--- config.mk ---
export PLATFORM = ihp-sg13g2
export DESIGN_NAME = lbm_reg_arbiter
export DESIGN_NICKNAME = d
export VERILOG_FILES = /design/src/rtl/lbm_reg_arbiter.sv
export SDC_FILE = /design/constraint.sdc
export NUM_CORES = 1
export LEC_CHECK = 0
export ABC_AREA = 1
export BUFFER_PORTS_ARGS = -buffer_cell sg13g2_buf_2
export CAP_MARGIN = 20
export CORE_MARGIN = 20
export CORE_UTILIZATION = 50
export DETAILED_ROUTE_END_ITERATION = 7
export PLACE_DENSITY = 0.92
export SYNTH_ARGS = -nofsm -noshare
export SYNTH_HDL_FRONTEND = slang
export SYNTH_SLANG_ARGS = --single-unit
--- constraint.sdc ---
create_clock -name Clk -period 2.7 [get_ports Clk]
set_clock_uncertainty 0.2 [all_clocks]
set_input_delay 0.81 -clock Clk [delete_from_list [all_inputs] [get_ports Clk]]
set_output_delay 0.81 -clock Clk [all_outputs]
set_load 0.005 [all_outputs]
--- src/rtl/lbm_reg_arbiter.sv ---
// Round-robin write arbiter for a shared bank of reg32 registers.
// One accept per cycle; the accepted write is issued on LD_EN/Data_In
// in the following cycle.
module lbm_reg_arbiter #(
  parameter int WIDTH    = 32,
  parameter int NUM_REQ  = 4,
  parameter int NUM_REGS = 8,
  parameter int ADDR_W   = 3
) (
  input  logic                       Clk,
  input  logic                       Reset,
  input  logic                       Hold,
  input  logic [NUM_REQ-1:0]         Req_Valid,
  input  logic [NUM_REQ*ADDR_W-1:0]  Req_Addr,
  input  logic [NUM_REQ*WIDTH-1:0]   Req_Data,
  output logic [NUM_REQ-1:0]         Req_Ready,
  output logic [NUM_REGS-1:0]        LD_EN,
  output logic signed [WIDTH-1:0]    Data_In,
  output logic [$clog2(NUM_REQ)-1:0] Grant_Id,
  output logic                       Err_Addr,
  output logic [15:0]                Write_Count
);

  localparam int          GW  = $clog2(NUM_REQ);
  localparam int unsigned NRQ = NUM_REQ;
  localparam int unsigned NRG = NUM_REGS;

  logic [GW-1:0]       r_ptr;
  logic [NUM_REGS-1:0] r_ld_en;
  logic                r_err;
  logic [WIDTH-1:0]    r_data;
  logic [GW-1:0]       r_gid;
  logic [15:0]         r_cnt;

  logic [NUM_REQ-1:0]  w_ready;
  logic                w_accept;
  logic [GW-1:0]       w_gidx;
  logic [GW-1:0]       w_ptr_next;
  logic [ADDR_W-1:0]   w_sel_addr;
  logic [WIDTH-1:0]    w_sel_data;
  logic                w_addr_ok;
  logic [NUM_REGS-1:0] w_onehot;

  // Round-robin search of Req_Valid starting at the pointer, wrapping.
  always_comb begin
    int unsigned w_idx;
    logic [GW-1:0] w_i;
    w_ready  = '0;
    w_accept = 1'b0;
    w_gidx   = '0;
    w_idx    = 0;
    w_i      = '0;
    if (!Reset && !Hold) begin
      for (int unsigned k = 0; k < NRQ; k++) begin
        w_idx = 32'(r_ptr) + k;
        if (w_idx >= NRQ) w_idx = w_idx - NRQ;
        w_i = GW'(w_idx);
        if (!w_accept && Req_Valid[w_i]) begin
          w_accept     = 1'b1;
          w_ready[w_i] = 1'b1;
          w_gidx       = w_i;
        end
      end
    end
  end

  // Select the granted request's fields and decode its address.
  always_comb begin
    w_ptr_next = (w_gidx == GW'(NRQ - 1)) ? '0 : w_gidx + 1'b1;
    w_sel_addr = Req_Addr[w_gidx*ADDR_W +: ADDR_W];
    w_sel_data = Req_Data[w_gidx*WIDTH +: WIDTH];
    w_addr_ok  = (32'(w_sel_addr) < NRG);
    w_onehot   = '0;
    for (int unsigned k = 0; k < NRG; k++) begin
      w_onehot[k] = w_addr_ok && (32'(w_sel_addr) == k);
    end
  end

  // Issue register, pointer update and completed-write counter.
  always_ff @(posedge Clk) begin
    if (Reset) begin
      r_ptr   <= '0;
      r_ld_en <= '0;
      r_err   <= 1'b0;
      r_data  <= '0;
      r_gid   <= '0;
      r_cnt   <= '0;
    end else begin
      if (|r_ld_en) r_cnt <= r_cnt + 16'd1;
      if (w_accept) begin
        r_ptr   <= w_ptr_next;
        r_ld_en <= w_onehot;
        r_err   <= !w_addr_ok;
        r_data  <= w_sel_data;
        r_gid   <= w_gidx;
      end else begin
        r_ld_en <= '0;
        r_err   <= 1'b0;
      end
    end
  end

  // An issue cycle that coincides with Reset is suppressed, so a write
  // accepted just before reset never reaches the register bank.
  assign LD_EN       = Reset ? '0 : r_ld_en;
  assign Err_Addr    = Reset ? 1'b0 : r_err;
  assign Req_Ready   = w_ready;
  assign Data_In     = r_data;
  assign Grant_Id    = r_gid;
  assign Write_Count = r_cnt;

endmodule

==> flow_summary.json <==
{
  "outcome": "finished, violations left",
  "violations": "max-fanout violations, negative setup slack",
  "power_density_nw_per_um2": 255,
  "min_path_type": "reg2reg",
  "slowest_delay_ns": 0.11,
  "h-tree-depth": 4,
  "route.detailed.drc": 0,
  "dieArea_um2": 26500,
  "gp_congestion": 0.647,
  "vias": 5111,
  "cts.path.max_buffers": 2,
  "core_um2": 14300,
  "overflow": 0,
  "grt_pass1_vias": 5149,
  "ys_warn_count": 1,
  "power.leakage_nw": 295,
  "cts_buffers": 17,
  "final_common_cell": "buf_2",
  "viasPerCell": 5.36,
  "setup_slack_ns": -0.0238,
  "root_buffer": "buf_4",
  "period_minus_slack_ns": 2.72,
  "dp.cells": 903,
  "whs_ns": 0.0956,
  "grt_first_pass_wirelength_um": 34100,
  "worstPathCellList": "buf_2 -> nand2_2 -> nand2_2 -> buf_1 -> nor2_2 -> nor2_2 -> buf_1 -> nand3_1 -> nand2_2 -> nor2_2 -> nor2_2 -> buf_2",
  "crit_path_top_delay_cell": "nand3_1",
  "clk_latency_ns": 0.32,
  "fin_util": 0.743,
  "fin_area_um2": 10700,
  "syn_area_per_cell_um2": 12.3,
  "n_tap_cell": 0,
  "syn_inst": 611,
  "pin_count": 210,
  "peakVddDrop_uv": 5280,
  "cp.required_ns": 1.69,
  "crit_arrival_ns": 1.71,
  "drt-total-wl_um": 22900,
  "final_cells": 953,
  "cts_tree": "done",
  "cp-end-kind": "output port",
  "drtAntennaViolNets": 0,
  "drv_fanout": 1,
  "max_slew_margin": 0.854,
  "cpMostUsedCell": "nor2_2",
  "area_growth_pct": 41.5,
  "wl_per_cell_um": 24.0,
  "dpl.hpwl_um": 17800,
  "nets": 1098,
  "start_util": 0.525,
  "critPathKind": "in2out",
  "antenna_found_initial": 0,
  "port_buffers": 208,
  "clkTransAtPathRegs_ns": 0.03,
  "dr.pass1.iters": 5,
  "setup_violations": 2,
  "maxCapViolCount": 0,
  "n_antenna_cell": 0,
  "place_area_um2": 9910,
  "holdBufCountCts": 0,
  "grt_use_total": 0.114,
  "rows": 31,
  "grt_start_max_net_pins": 17,
  "final_cell_mix": "buf_2 (220), nand2_1 (209), nand3_1 (144)",
  "netlist_area_um2": 7540,
  "fmax_mhz": 367,
  "rsz0062_at_grt": "yes",
  "ys_seq_elements": 60,
  "slew_viol_final": 0,
  "period_share": 1.01,
  "yosysUniqueCellTypes": 26,
  "start_kind": "input pin",
  "cp_max_fo": 2,
  "yosysSeqAreaShare": 0.390,
  "die_h_um": 163,
  "final_layout_size_suffix_gt1_frac": 0.301,
  "hold_viol": 0,
  "worst-slew-pin-transition_ns": 0.367,
  "cts_sinks": 60,
  "drt_iter0_drc": 309,
  "die_w_um": 163,
  "finalPower_mw": 2.72
}
-- critical path, delay by kind of cell --
kind                   cells  cell delay (ns)
buffers and inverters      4             0.34
and+or+nand+nor            8             0.57
-- final timing paths --
path | end | cells after the start | start | slack (ns)
max reg2reg | r_ptr[1] | 27 | r_ptr[0] | 0.18
max | Req_Ready[3] | 12 | Req_Valid[1] | -0.02
min reg2reg | Data_In[13] | 2 | Data_In[13] | 0.1
min | Data_In[13] | 2 | Data_In[13] | 0.1
-- per-layer routing --
metal   vias to the layer above  wire length (µm)  GRT usage  share of wire
Metal5                        -                 3          0        0.00013
Metal4                        4              1290    0.00364          0.056
Metal3                      219             10200      0.182           0.44
Metal2                     2240             11400      0.284           0.50
Metal1                     2648                 -          -              -
-- cell type report --
cell class / instances / area, µm²
Fill cell: 694 / 3680
Tie cell: 61 / 443
Clock buffer: 17 / 392
Sequential cell: 60 / 2940
Multi-Input combinational cell: 478 / 3990
Clock inverter: 4 / 21.8
Timing Repair Buffer: 303 / 2690
Inverter: 30 / 189
-- cell families after synthesis --
family / share of synthesized area
XOR/XNOR: 0.00193
buffers and inverters: 0.0850
other: 0.00193
AO/OA/AOI/OAI: 0.0149
AND/OR/NAND/NOR: 0.506
flip-flops: 0.390
-- synth_stat cells --
library cell | count | area (µm²)
nor4_1 | 1 | 10.9
buf_4 | 9 | 131
buf_1 | 14 | 102
nor3_1 | 17 | 154
nand2b_1 | 5 | 45.4
nand2_2 | 10 | 109
nand2_1 | 218 | 1580
buf_2 | 13 | 118
nor2_2 | 11 | 120
xnor2_1 | 1 | 14.5
nor3_2 | 1 | 16.3
inv_4 | 1 | 10.9
tielo | 1 | 7.26
nor2_1 | 40 | 290
a221oi_1 | 2 | 29.0
a21oi_1 | 5 | 45.4
buf_8 | 5 | 118
dfrbpq_1 | 60 | 2940
nand3_1 | 144 | 1310
a22oi_1 | 1 | 10.8
tiehi | 1 | 7.26
inv_1 | 27 | 147
inv_2 | 2 | 14.5
o21ai_1 | 3 | 27.2
nor2b_1 | 14 | 127
nand4_1 | 5 | 54.4
-- metrics by stage --
step                setup TNS [ns]  setup WS (ns)
floorplan                        0         0.0483
global placement                 0         0.0302
detailed placement         -0.0358        -0.0177
CTS                              0       0.000315
global route                -0.299         -0.101
finish                     -0.0240        -0.0238
-- state kept, by name, summed over array words and instances (netlist names) --
| signal | count |
|---|---|
| Data_In | 32 |
| r_ptr | 2 |
| Grant_Id | 2 |
| Write_Count | 16 |
| r_ld_en | 8 |
-- repair_timing --
item / CTS / global route
endpoints found under the hold margin: 0 / 0
gates resized for setup: 9 / 23
pin swaps: 8 / 17
setup endpoints to repair: 3 / 43
setup buffers: 29 / 9
-- power by group --
group | total [mW] | switching, mW | internal (mW)
Sequential | 1.34 | 0.0323 | 1.31
Combinational | 0.676 | 0.386 | 0.291
Clock | 0.702 | 0.253 | 0.449
No activity file was read; power rests on OpenSTA's default activity.
